--- src/rtl/mem_access_stage.sv ---
// Memory-access stage of the RV64 pipeline: turns M-stage load/store control into a
// single-outstanding req/ack transaction and presents aligned/extended results to W.
module mem_access_stage #(
  parameter int unsigned TIMEOUT_CYCLES = 255
) (
  input  logic        clk_i,
  input  logic        rst_n_i,
  input  logic [63:0] M_pc_i,
  input  logic [63:0] M_alu_result_i,
  input  logic [63:0] M_store_data_i,
  input  logic        M_mem_ren_i,
  input  logic        M_mem_wen_i,
  input  logic [2:0]  M_funct3_i,
  input  logic        M_reg_wen_i,
  input  logic        M_reg_mux_i,
  input  logic [4:0]  M_reg_waddr_i,
  input  logic        ctrl_stall_i,
  output logic [63:0] W_pc_o,
  output logic [63:0] W_alu_result_o,
  output logic [63:0] W_mem_rdata_o,
  output logic        W_reg_wen_o,
  output logic        W_reg_mux_o,
  output logic [4:0]  W_reg_waddr_o,
  output logic        mem_stall_o,
  output logic        misalign_o,
  output logic        bus_err_o,
  output logic        dmem_req_o,
  output logic        dmem_we_o,
  output logic [63:0] dmem_addr_o,
  output logic [63:0] dmem_wdata_o,
  output logic [7:0]  dmem_wstrb_o,
  input  logic [63:0] dmem_rdata_i,
  input  logic        dmem_ack_i
);

  typedef enum logic [1:0] {IDLE, BUSY, DONE} state_t;

  localparam logic [15:0] TIMEOUT_LAST = 16'(TIMEOUT_CYCLES - 1);

  state_t      state_reg, state_next;
  logic [15:0] cnt_reg;
  logic [2:0]  lsb_reg;
  logic [2:0]  funct3_reg;
  logic        load_reg;

  logic        access;
  logic        misalign;
  logic        start;
  logic        timeout;
  logic [2:0]  lsb;
  logic [7:0]  strb_base;

  assign lsb    = M_alu_result_i[2:0];
  assign access = M_mem_ren_i | M_mem_wen_i;

  always_comb begin
    misalign  = 1'b0;
    strb_base = 8'h01;
    case (M_funct3_i[1:0])
      2'd1: begin misalign = lsb[0];      strb_base = 8'h03; end
      2'd2: begin misalign = |lsb[1:0];   strb_base = 8'h0F; end
      2'd3: begin misalign = |lsb;        strb_base = 8'hFF; end
      default: begin misalign = 1'b0;     strb_base = 8'h01; end
    endcase
  end

  assign misalign_o = access & misalign;
  assign start      = access & ~misalign;
  // Ack takes priority over an expiring counter in the same cycle.
  assign timeout    = (state_reg == BUSY) & ~dmem_ack_i & (cnt_reg == TIMEOUT_LAST);

  function automatic logic [63:0] load_extend(input logic [63:0] rdata,
                                              input logic [2:0]  offs,
                                              input logic [2:0]  f3);
    logic [63:0] lane;
    logic [63:0] res;
    lane = rdata >> {offs, 3'b000};
    case (f3)
      3'b000:  res = {{56{lane[7]}},  lane[7:0]};
      3'b001:  res = {{48{lane[15]}}, lane[15:0]};
      3'b010:  res = {{32{lane[31]}}, lane[31:0]};
      3'b100:  res = {56'd0, lane[7:0]};
      3'b101:  res = {48'd0, lane[15:0]};
      3'b110:  res = {32'd0, lane[31:0]};
      default: res = lane;
    endcase
    return res;
  endfunction

  always_ff @(posedge clk_i or negedge rst_n_i) begin
    if (!rst_n_i) begin
      state_reg <= IDLE;
    end else begin
      state_reg <= state_next;
    end
  end

  always_comb begin
    state_next  = state_reg;
    mem_stall_o = 1'b0;
    unique case (state_reg)
      IDLE: begin
        if (start) begin
          mem_stall_o = 1'b1;
          state_next  = BUSY;
        end
      end
      BUSY: begin
        mem_stall_o = 1'b1;
        if (dmem_ack_i || timeout) begin
          state_next = DONE;
        end
      end
      DONE: begin
        if (!ctrl_stall_i) begin
          state_next = IDLE;
        end
      end
      default: state_next = IDLE;
    endcase
  end

  always_ff @(posedge clk_i or negedge rst_n_i) begin
    if (!rst_n_i) begin
      dmem_req_o    <= 1'b0;
      dmem_we_o     <= 1'b0;
      dmem_addr_o   <= 64'd0;
      dmem_wdata_o  <= 64'd0;
      dmem_wstrb_o  <= 8'd0;
      W_mem_rdata_o <= 64'd0;
      bus_err_o     <= 1'b0;
      cnt_reg       <= 16'd0;
      lsb_reg       <= 3'd0;
      funct3_reg    <= 3'd0;
      load_reg      <= 1'b0;
    end else begin
      unique case (state_reg)
        IDLE: begin
          if (start) begin
            dmem_req_o   <= 1'b1;
            dmem_we_o    <= M_mem_wen_i;
            dmem_addr_o  <= {M_alu_result_i[63:3], 3'b000};
            dmem_wdata_o <= M_mem_wen_i ? (M_store_data_i << {lsb, 3'b000}) : 64'd0;
            dmem_wstrb_o <= M_mem_wen_i ? 8'(strb_base << lsb) : 8'd0;
            cnt_reg      <= 16'd0;
            lsb_reg      <= lsb;
            funct3_reg   <= M_funct3_i;
            load_reg     <= M_mem_ren_i;
          end
        end
        BUSY: begin
          if (dmem_ack_i) begin
            dmem_req_o <= 1'b0;
            if (load_reg) begin
              W_mem_rdata_o <= load_extend(dmem_rdata_i, lsb_reg, funct3_reg);
            end
          end else if (timeout) begin
            dmem_req_o    <= 1'b0;
            W_mem_rdata_o <= 64'd0;
            bus_err_o     <= 1'b1;
          end else begin
            cnt_reg <= cnt_reg + 16'd1;
          end
        end
        DONE: begin
          if (!ctrl_stall_i) begin
            bus_err_o <= 1'b0;
          end
        end
        default: begin
          dmem_req_o <= 1'b0;
        end
      endcase
    end
  end

  assign W_pc_o         = M_pc_i;
  assign W_alu_result_o = M_alu_result_i;
  assign W_reg_mux_o    = M_reg_mux_i;
  assign W_reg_waddr_o  = M_reg_waddr_i;
  // A faulted or misaligned access must not write the register file.
  assign W_reg_wen_o    = M_reg_wen_i & ~misalign_o & ~bus_err_o;

endmodule
--- config.mk ---
export PLATFORM = asap7
export DESIGN_NAME = mem_access_stage
export DESIGN_NICKNAME = d
export VERILOG_FILES = /design/src/rtl/mem_access_stage.sv
export SDC_FILE = /design/constraint.sdc
export NUM_CORES = 1
export LEC_CHECK = 0
export BUFFER_PORTS_ARGS = -buffer_cell BUFx2_ASAP7_75t_R
export CELL_PAD_IN_SITES_DETAIL_PLACEMENT = 1
export CELL_PAD_IN_SITES_GLOBAL_PLACEMENT = 2
export CORE_MARGIN = 1.5
export CORE_UTILIZATION = 28
export CORNER = BC
export CTS_CLUSTER_SIZE = 28
export DETAILED_ROUTE_END_ITERATION = 7
export HOLD_SLACK_MARGIN = 2.0
export PLACE_DENSITY = 0.78
export SLEW_MARGIN = 20
export SYNTH_ARGS = -nofsm -noshare
export SYNTH_HDL_FRONTEND = slang
export SYNTH_SLANG_ARGS = --single-unit
--- constraint.sdc ---
# times in ps, capacitances in fF
create_clock -name clk_i -period 260 [get_ports clk_i]
set_input_delay 39 -clock clk_i [delete_from_list [all_inputs] [get_ports clk_i]]
set_output_delay 39 -clock clk_i [all_outputs]
set_load 2 [all_outputs]
==> results of run 1 <==
-- per-layer routing --
layer  up-vias  routed length, um  share of wire (%)
M1        6735                  -                  -
M2       10580               2877                 38
M3        1187               3507                 46
M4         348                861                 11
M5          56                384                5.0
M6           0                 17               0.22
M7           -                  0                  0
-- critical path: cells and delay by family (launching register included) --
family,cells,cell delay [ps]
compound gates,3,72
flops,1,65
buf+inv,2,58
simple gates,1,21
-- cells in the final DEF, fill, tap and decap left out, types with 2 or more instances in the layout --
cell type / count
BUFx2: 557
INVx1: 272
AO21x1: 235
DFFASRHQNx1: 225
TIEHIx1: 225
AND2x2: 178
NAND2x1: 93
OA21x2: 85
OA211x2: 68
BUFx3: 57
AOI21x1: 46
NOR2x1: 40
OAI22x1: 40
OR3x1: 35
AND3x1: 35
OAI21x1: 33
AO22x1: 26
BUFx6f: 16
AO221x1: 15
OR2x2: 14
AND4x1: 14
BUFx16f: 12
AO32x1: 11
OA22x2: 9
AOI22x1: 9
OR4x1: 8
AOI211x1: 6
XOR2x2: 5
OR4x2: 3
OR5x1: 3
TIELOx1: 3
BUFx8: 3
INVx3: 3
INVx4: 3
OR3x2: 2
-- metrics by stage --
| step | total power [W] | setup WS [ps] |
|---|---|---|
| floorplan | 0.005248 | 4.293 |
| global placement | 0.006359 | 23.72 |
| detailed placement | 0.006385 | 19.92 |
| CTS | 0.007473 | -5.288 |
| global route | 0.007706 | 3.470 |
| finish | 0.007426 | 8.263 |
-- power breakdown --
group          switching (W)  internal [W]
registers           0.000300       0.00197
clock network       0.000506      0.000524
logic                0.00220       0.00193
total                0.00301       0.00442
-- how the worst max path moves through the flow --
stage | from | slack [ps] | to | cells past startpoint
global route | lsb_reg[1] | 3 | W_mem_rdata_o[12] | 7
CTS | state_reg[0] | -5 | mem_stall_o | 5
global placement | lsb_reg[0] | 24 | W_mem_rdata_o[47] | 7
floorplan | cnt_reg[0] | 4 | cnt_reg[15] | 7
detailed placement | lsb_reg[0] | 20 | W_mem_rdata_o[47] | 7
finish | lsb_reg[0] | 8 | W_mem_rdata_o[6] | 6
-- cell type report --
| class | count | area (um^2) |
|---|---|---|
| flip-flops and latches | 225 | 85.29 |
| inverters | 273 | 11.96 |
| clock buffers | 18 | 4.753 |
| tie cells | 228 | 9.973 |
| well taps | 258 | 7.523 |
| clock inverters | 7 | 0.5832 |
| fillers | 4783 | 506.3 |
| multi-input cells | 1018 | 102.0 |
| repair buffers | 630 | 48.00 |
-- logic make-up (layout without fill, tap and decap cells) --
family                    Yosys count  count (layout)  synth area share [%]
AOI/OAI and AO/OA                 585             585                 28.85
other                               2             228               0.04001
buffers and inverters             538             928                 14.33
DFF                               225             225                 39.01
xor gates and xnor gates            5               5                0.3668
and+or+nand+nor                   428             428                 17.40
-- what timing repair did --
action	4_1_cts	5_1_grt
resized for setup	2	0
setup endpoints to repair	1	1
endpoints found under the hold margin	113	0
setup buffers	4	2
gates cloned	1	0
pin swaps	2	2
hold buffers	89	0
==> run summary, run 1 <==
STA
--------------------------------------------------------------------------------
Worst Max-Slew Pin Slew                                                 120.3 ps
Relative slew slack                                                       62.41%
Post-route setup TNS                                                        0 ps
FMAX                                                                    3972 MHz
Final period util                                                         96.82%
Fin Clk Skew                                                            5.462 ps
Hold violation total from the final report                                     0
Unrepaired setup endpoints after global routing                               no
Number of failing setup endpoints in the final timing report                   0
Period minus WS final                                                   251.7 ps
Final worst hold slack                                                  5.785 ps
Max Transition Viols Final                                                     0

DETAILED ROUTING
--------------------------------------------------------------------------------
Initial detailed-routing violation count                                     396
Total routed wirelength                                                  7647 um
Post-detailed-route count of antenna-violating nets                            0
Wire length per cell                                                    2.878 um
Detailed-routing iteration count for the pre-antenna-repair pass               6
Remaining DRCs                                                                 0
Number of vias after detailed routing                                     18,910
Avg Vias per Cell                                                          7.117

POWER AND IR DROP
--------------------------------------------------------------------------------
Leakage                                                                 133.8 nW
VDD IR max                                                              7.102 mV
Power density over cell area                                        27,500 nW/um^2

PLACEMENT
--------------------------------------------------------------------------------
Total placed cells including tap cells                                     2,537
Placed Area                                                           257.7 um^2
HPWL after DPL                                                           5904 um
Routability Congestion                                                    0.5722
Number of buffer cells added on primary ports                                468

GLOBAL ROUTING
--------------------------------------------------------------------------------
M2 GRT Util                                                               20.27%
M3 track utilization from global routing                                  17.91%
Wire length of the first global-routing pass                           11,050 um
Maximum number of pins on one net before global-route repair                  74
Sum of overflow across all layers after global routing                         0
Number of global-route vias before repair                                 17,770
GR M4 Demand/Resource                                                     3.977%
Most heavily used metal layer in global routing                               M2
All-layer global routing usage                                            9.174%

HOLD PATH
--------------------------------------------------------------------------------
Worst Hold Class                                                     in -> async

FLOORPLANNING
--------------------------------------------------------------------------------
Core box area                                                         776.4 um^2
Horizontal die dimension                                                30.94 um
Overall die area                                                      957.4 um^2
Starting Density                                                          28.16%
Count of standard-cell rows                                                  103
Number of I/O pins                                                           612
DIE HEIGHT                                                              30.94 um

CELLS AND AREA
--------------------------------------------------------------------------------
Layout overhead on the synthesized area                                   23.52%
Net count, final                                                           2,663
Final standard cell area without fillers                              270.1 um^2
Post-layout util                                                          34.78%
Share of layout cells above drive strength 1                              42.64%
Non-filler instance count after layout                                     2,657
Antenna Diode Count                                                            0
Largest registers                                                   W_mem_rdata_o x64, dmem_wdata_o x64, dmem_addr_o x61

SYNTH
--------------------------------------------------------------------------------
Cell count after synthesis                                                 1,783
Share of async-settable or async-resettable flops after synthesis         100.0%
Cell types occupying the most area after synthesis                  DFFASRHQNx1 39%, AO21x1 9.4%, BUFx2 8.8%
Synth Area per Inst                                                  0.1226 um^2
Synth cell count leaders                                            273 x INVx1, 264 x BUFx2, 235 x AO21x1
Top cell type's share of synthesized area                                 39.01%
Post-synth top flop                                                  DFFASRHQNx1
Post-Synthesis Cell Area                                              218.6 um^2
Fraction of the yosys area taken by sequential cells                      39.01%
Count leader, synth                                                        INVx1
Count of synthesis-stage warnings from yosys                                   1
Count of cell types in the netlist                                            34
Post-synthesis register bit count                                            225
Biggest area consumer among synthesized cells                        DFFASRHQNx1

CRITICAL PATH
--------------------------------------------------------------------------------
Worst Reg-to-Reg Cells                                                         6
CP Max Fanout                                                                 32
Critical Path Slowest Stage Cell                                     DFFASRHQNx1
Category of the worst setup path capture point                              flop
Setup slack of the most critical reg-to-reg path                            8 ps
Critical path data required time                                          307 ps
Cell-by-cell trace of the critical path                             INVx2 > BUFx3 > OA211x2 > OR3x1 > OA21x2 > OAI21x1
Reg-to-reg startpoint                                                 lsb_reg[0]
Reg2Reg Capture Point                                               W_mem_rdata_o[6]
Worst endpoint data arrival time                                          298 ps
Critical path type                                                    reg -> reg
Worst setup SP type                                                         flop
Largest incremental delay on the critical path                             65 ps

JOB
--------------------------------------------------------------------------------
Max-capacitance violation count                                                0

CTS
--------------------------------------------------------------------------------
Max clock buf depth                                                            3
CTS Root Cell                                                              BUFx8
Clock-pin transition on the worst setup and hold timing paths              15 ps
Clock Sinks                                                                  225
Maximum level of the CTS H-tree                                                1
Clock latency at the later pin of the worst-skew pair                      65 ps
CTS tree                                                                    done
Total CTS buffers                                                             15

RUN STATUS
--------------------------------------------------------------------------------
Status                                                              finished, final reports clean

No activity file was read; power rests on OpenSTA's default activity.
==> run 2, diff against run 1 <==
--- a/config.mk
+++ b/config.mk
@@ -13,6 +13,7 @@
 export CORNER = BC
 export CTS_CLUSTER_SIZE = 28
 export DETAILED_ROUTE_END_ITERATION = 7
+export GPL_ROUTABILITY_DRIVEN = 1
 export HOLD_SLACK_MARGIN = 2.0
 export PLACE_DENSITY = 0.78
 export SLEW_MARGIN = 20
==> constraint.sdc (replaced) <==
# times in ps, capacitances in fF
create_clock -name clk_i -period 260 [get_ports clk_i]
set_input_delay 78 -clock clk_i [delete_from_list [all_inputs] [get_ports clk_i]]
set_output_delay 78 -clock clk_i [all_outputs]
set_load 2 [all_outputs]
==> run 2 against run 1 <==
Effect of this change: the run now ends with setup timing unresolved; final area down 1.0%; wire length is 1.7% lower; critical path depth down 2; utilization fell by 0.35 points; flip-flop and latch count unchanged; register-to-register slack is essentially flat; critical path type is now reg -> out; critical endpoint is now mem_stall_o; largest power group unchanged.
==> run summary, run 2 (synthesis results as in run 1) <==
CELLS AND AREA
-------------------------------------------------------------------------------
Largest registers                                                  W_mem_rdata_o x64, dmem_wdata_o x64, dmem_addr_o x61
Non-filler instance count after layout                                    2,596
Leading cell types in the layout, fill and taps excluded           468 x BUFx2, 272 x INVx1, 235 x AO21x1, 225 x DFFASRHQNx1, 225 x TIEHIx1
Share of layout cells above drive strength 1                             41.15%
Post-layout util                                                         34.44%
Antenna Diode Count                                                           0
Net count, final                                                          2,601
Layout overhead on the synthesized area                                  22.29%
Most common cell after layout, fill and taps aside                        BUFx2

DETAILED ROUTING
-------------------------------------------------------------------------------
Initial detailed-routing violation count                                    420
Post-detailed-route count of antenna-violating nets                           0
Number of vias after detailed routing                                    18,560
Avg Vias per Cell                                                         7.150
Total routed wirelength                                                 7516 um
Detailed-routing iteration count for the pre-antenna-repair pass              4
Wire length per cell                                                   2.895 um
Remaining DRCs                                                                0

CTS
-------------------------------------------------------------------------------
Maximum level of the CTS H-tree                                               1
Clock latency at the later pin of the worst-skew pair                     67 ps
CTS Root Cell                                                             BUFx8
Clock Sinks                                                                 225
CTS tree                                                                   done
Max clock buf depth                                                           3
Total CTS buffers                                                            15
Post-CTS Hold Fix Bufs                                                        0
Clock-pin transition on the worst setup and hold timing paths             13 ps

CRITICAL PATH
-------------------------------------------------------------------------------
Critical path type                                                   reg -> out
Sum of buffers and inverters on the critical path                             1
CP Max Fanout                                                                 2
Category of the worst setup path capture point                     primary output
Worst endpoint data arrival time                                         210 ps
Critical path data required time                                         182 ps
Worst Reg-to-Reg Cells                                                        6
Top cell by count, worst path                                           OA211x2
Count of cell instances traversed by the critical path                        4
Worst setup SP type                                                        flop
Critical Path Slowest Stage Cell                                    DFFASRHQNx1
Largest incremental delay on the critical path                            47 ps
Cell family with the largest share of critical-path delay          compound AO/OA/AOI/OAI gates
Cell-by-cell trace of the critical path                            OA211x2 > OA211x2 > OR2x2 > BUFx6f

STA
-------------------------------------------------------------------------------
Worst Max-Slew Pin Slew                                                105.6 ps
Final worst hold slack                                                 22.94 ps
Fin Clk Skew                                                           7.003 ps
Relative slew slack                                                      67.01%
Unrepaired setup endpoints after global routing                             yes
Final period util                                                        110.9%
Period minus WS final                                                  288.4 ps
Number of failing setup endpoints in the final timing report                  1
Hold violation total from the final report                                    0
FMAX                                                                   3468 MHz
Worst setup margin                                                    -28.39 ps
Max Transition Viols Final                                                    0
Post-route setup TNS                                                  -28.39 ps

FLOORPLANNING
-------------------------------------------------------------------------------
DIE HEIGHT                                                             30.94 um
Starting Density                                                         28.16%
Core box area                                                        776.4 um^2
Horizontal die dimension                                               30.94 um
Number of I/O pins                                                          612
Overall die area                                                     957.4 um^2
Count of standard-cell rows                                                 103

GLOBAL ROUTING
-------------------------------------------------------------------------------
Wire length of the first global-routing pass                          10,890 um
Number of global-route vias before repair                                17,520
Sum of overflow across all layers after global routing                        0
All-layer global routing usage                                           9.079%
Maximum number of pins on one net before global-route repair                 74

RUN STATUS
-------------------------------------------------------------------------------
Status                                                             finished, violations left
Violations in the final reports                                    setup timing

POWER AND IR DROP
-------------------------------------------------------------------------------
VDD IR max                                                             7.662 mV
Overall power after layout                                           0.007490 W
Power density over cell area                                       28,010 nW/um^2
Leakage                                                                133.8 nW

PLACEMENT
-------------------------------------------------------------------------------
Routability Congestion                                                   0.5687
Total placed cells including tap cells                                    2,569
HPWL after DPL                                                          6041 um
Number of buffer cells added on primary ports                               468

HOLD PATH
-------------------------------------------------------------------------------
Worst Hold Class                                                    in -> async

JOB
-------------------------------------------------------------------------------
Max-capacitance violation count                                               0

==> run 2: per-layer routing <==
layer,vias up,track usage [%],routed length (um)
M6,0,0.3651,25
M2,10340,19.37,2721
M7,-,0,0
M3,1171,18.17,3525
M4,374,3.579,797
M1,6612,-,-
M5,60,3.103,446
==> run 2: report_power, final <==
| group | switching, W | internal (W) |
|---|---|---|
| Sequential | 0.000295 | 0.00197 |
| Combinational | 0.00221 | 0.00195 |
| Clock | 0.000514 | 0.000554 |
==> run 2: area by class of cell <==
type / count / area (um^2)
tie: 228 / 9.973
inverter: 273 / 11.96
clock inverter: 6 / 0.8602
fill: 4778 / 509.0
clock buffer: 20 / 5.045
sequential: 225 / 85.29
tap: 258 / 7.523
timing repair buffer: 568 / 44.73
multi-input combinational: 1018 / 102.0
==> run 2: repair_timing <==
| item | 4_1_cts | 5_1_grt |
|---|---|---|
| setup buffers | 1 | 0 |
| pin swaps | 2 | 0 |
| gates resized for setup | 2 | 0 |
| setup endpoints to repair | 1 | 1 |
==> run 2: path summary, 6_finish.rpt <==
kind                                   from                end  slack (ps)
setup reg to reg                 cnt_reg[3]        cnt_reg[15]          10
hold reg to reg            dmem_wdata_o[29]   dmem_wdata_o[29]          38
setup / recovery               state_reg[1]        mem_stall_o         -28
hold / removal                      rst_n_i  W_mem_rdata_o[43]          23
max in group asynchronous           rst_n_i    dmem_wdata_o[3]         170
min in group clk_i             ctrl_stall_i          bus_err_o          26
==> run 2: through the flow <==
step	setup WS (ps)	cell area, um^2
final	-28.39	267.4
after global routing	-38.28	267.4
after CTS	-34.81	267.4
after detailed placement	-6.128	261.3
after global placement	-5.479	261.3
after floorplan	-11.51	228.8
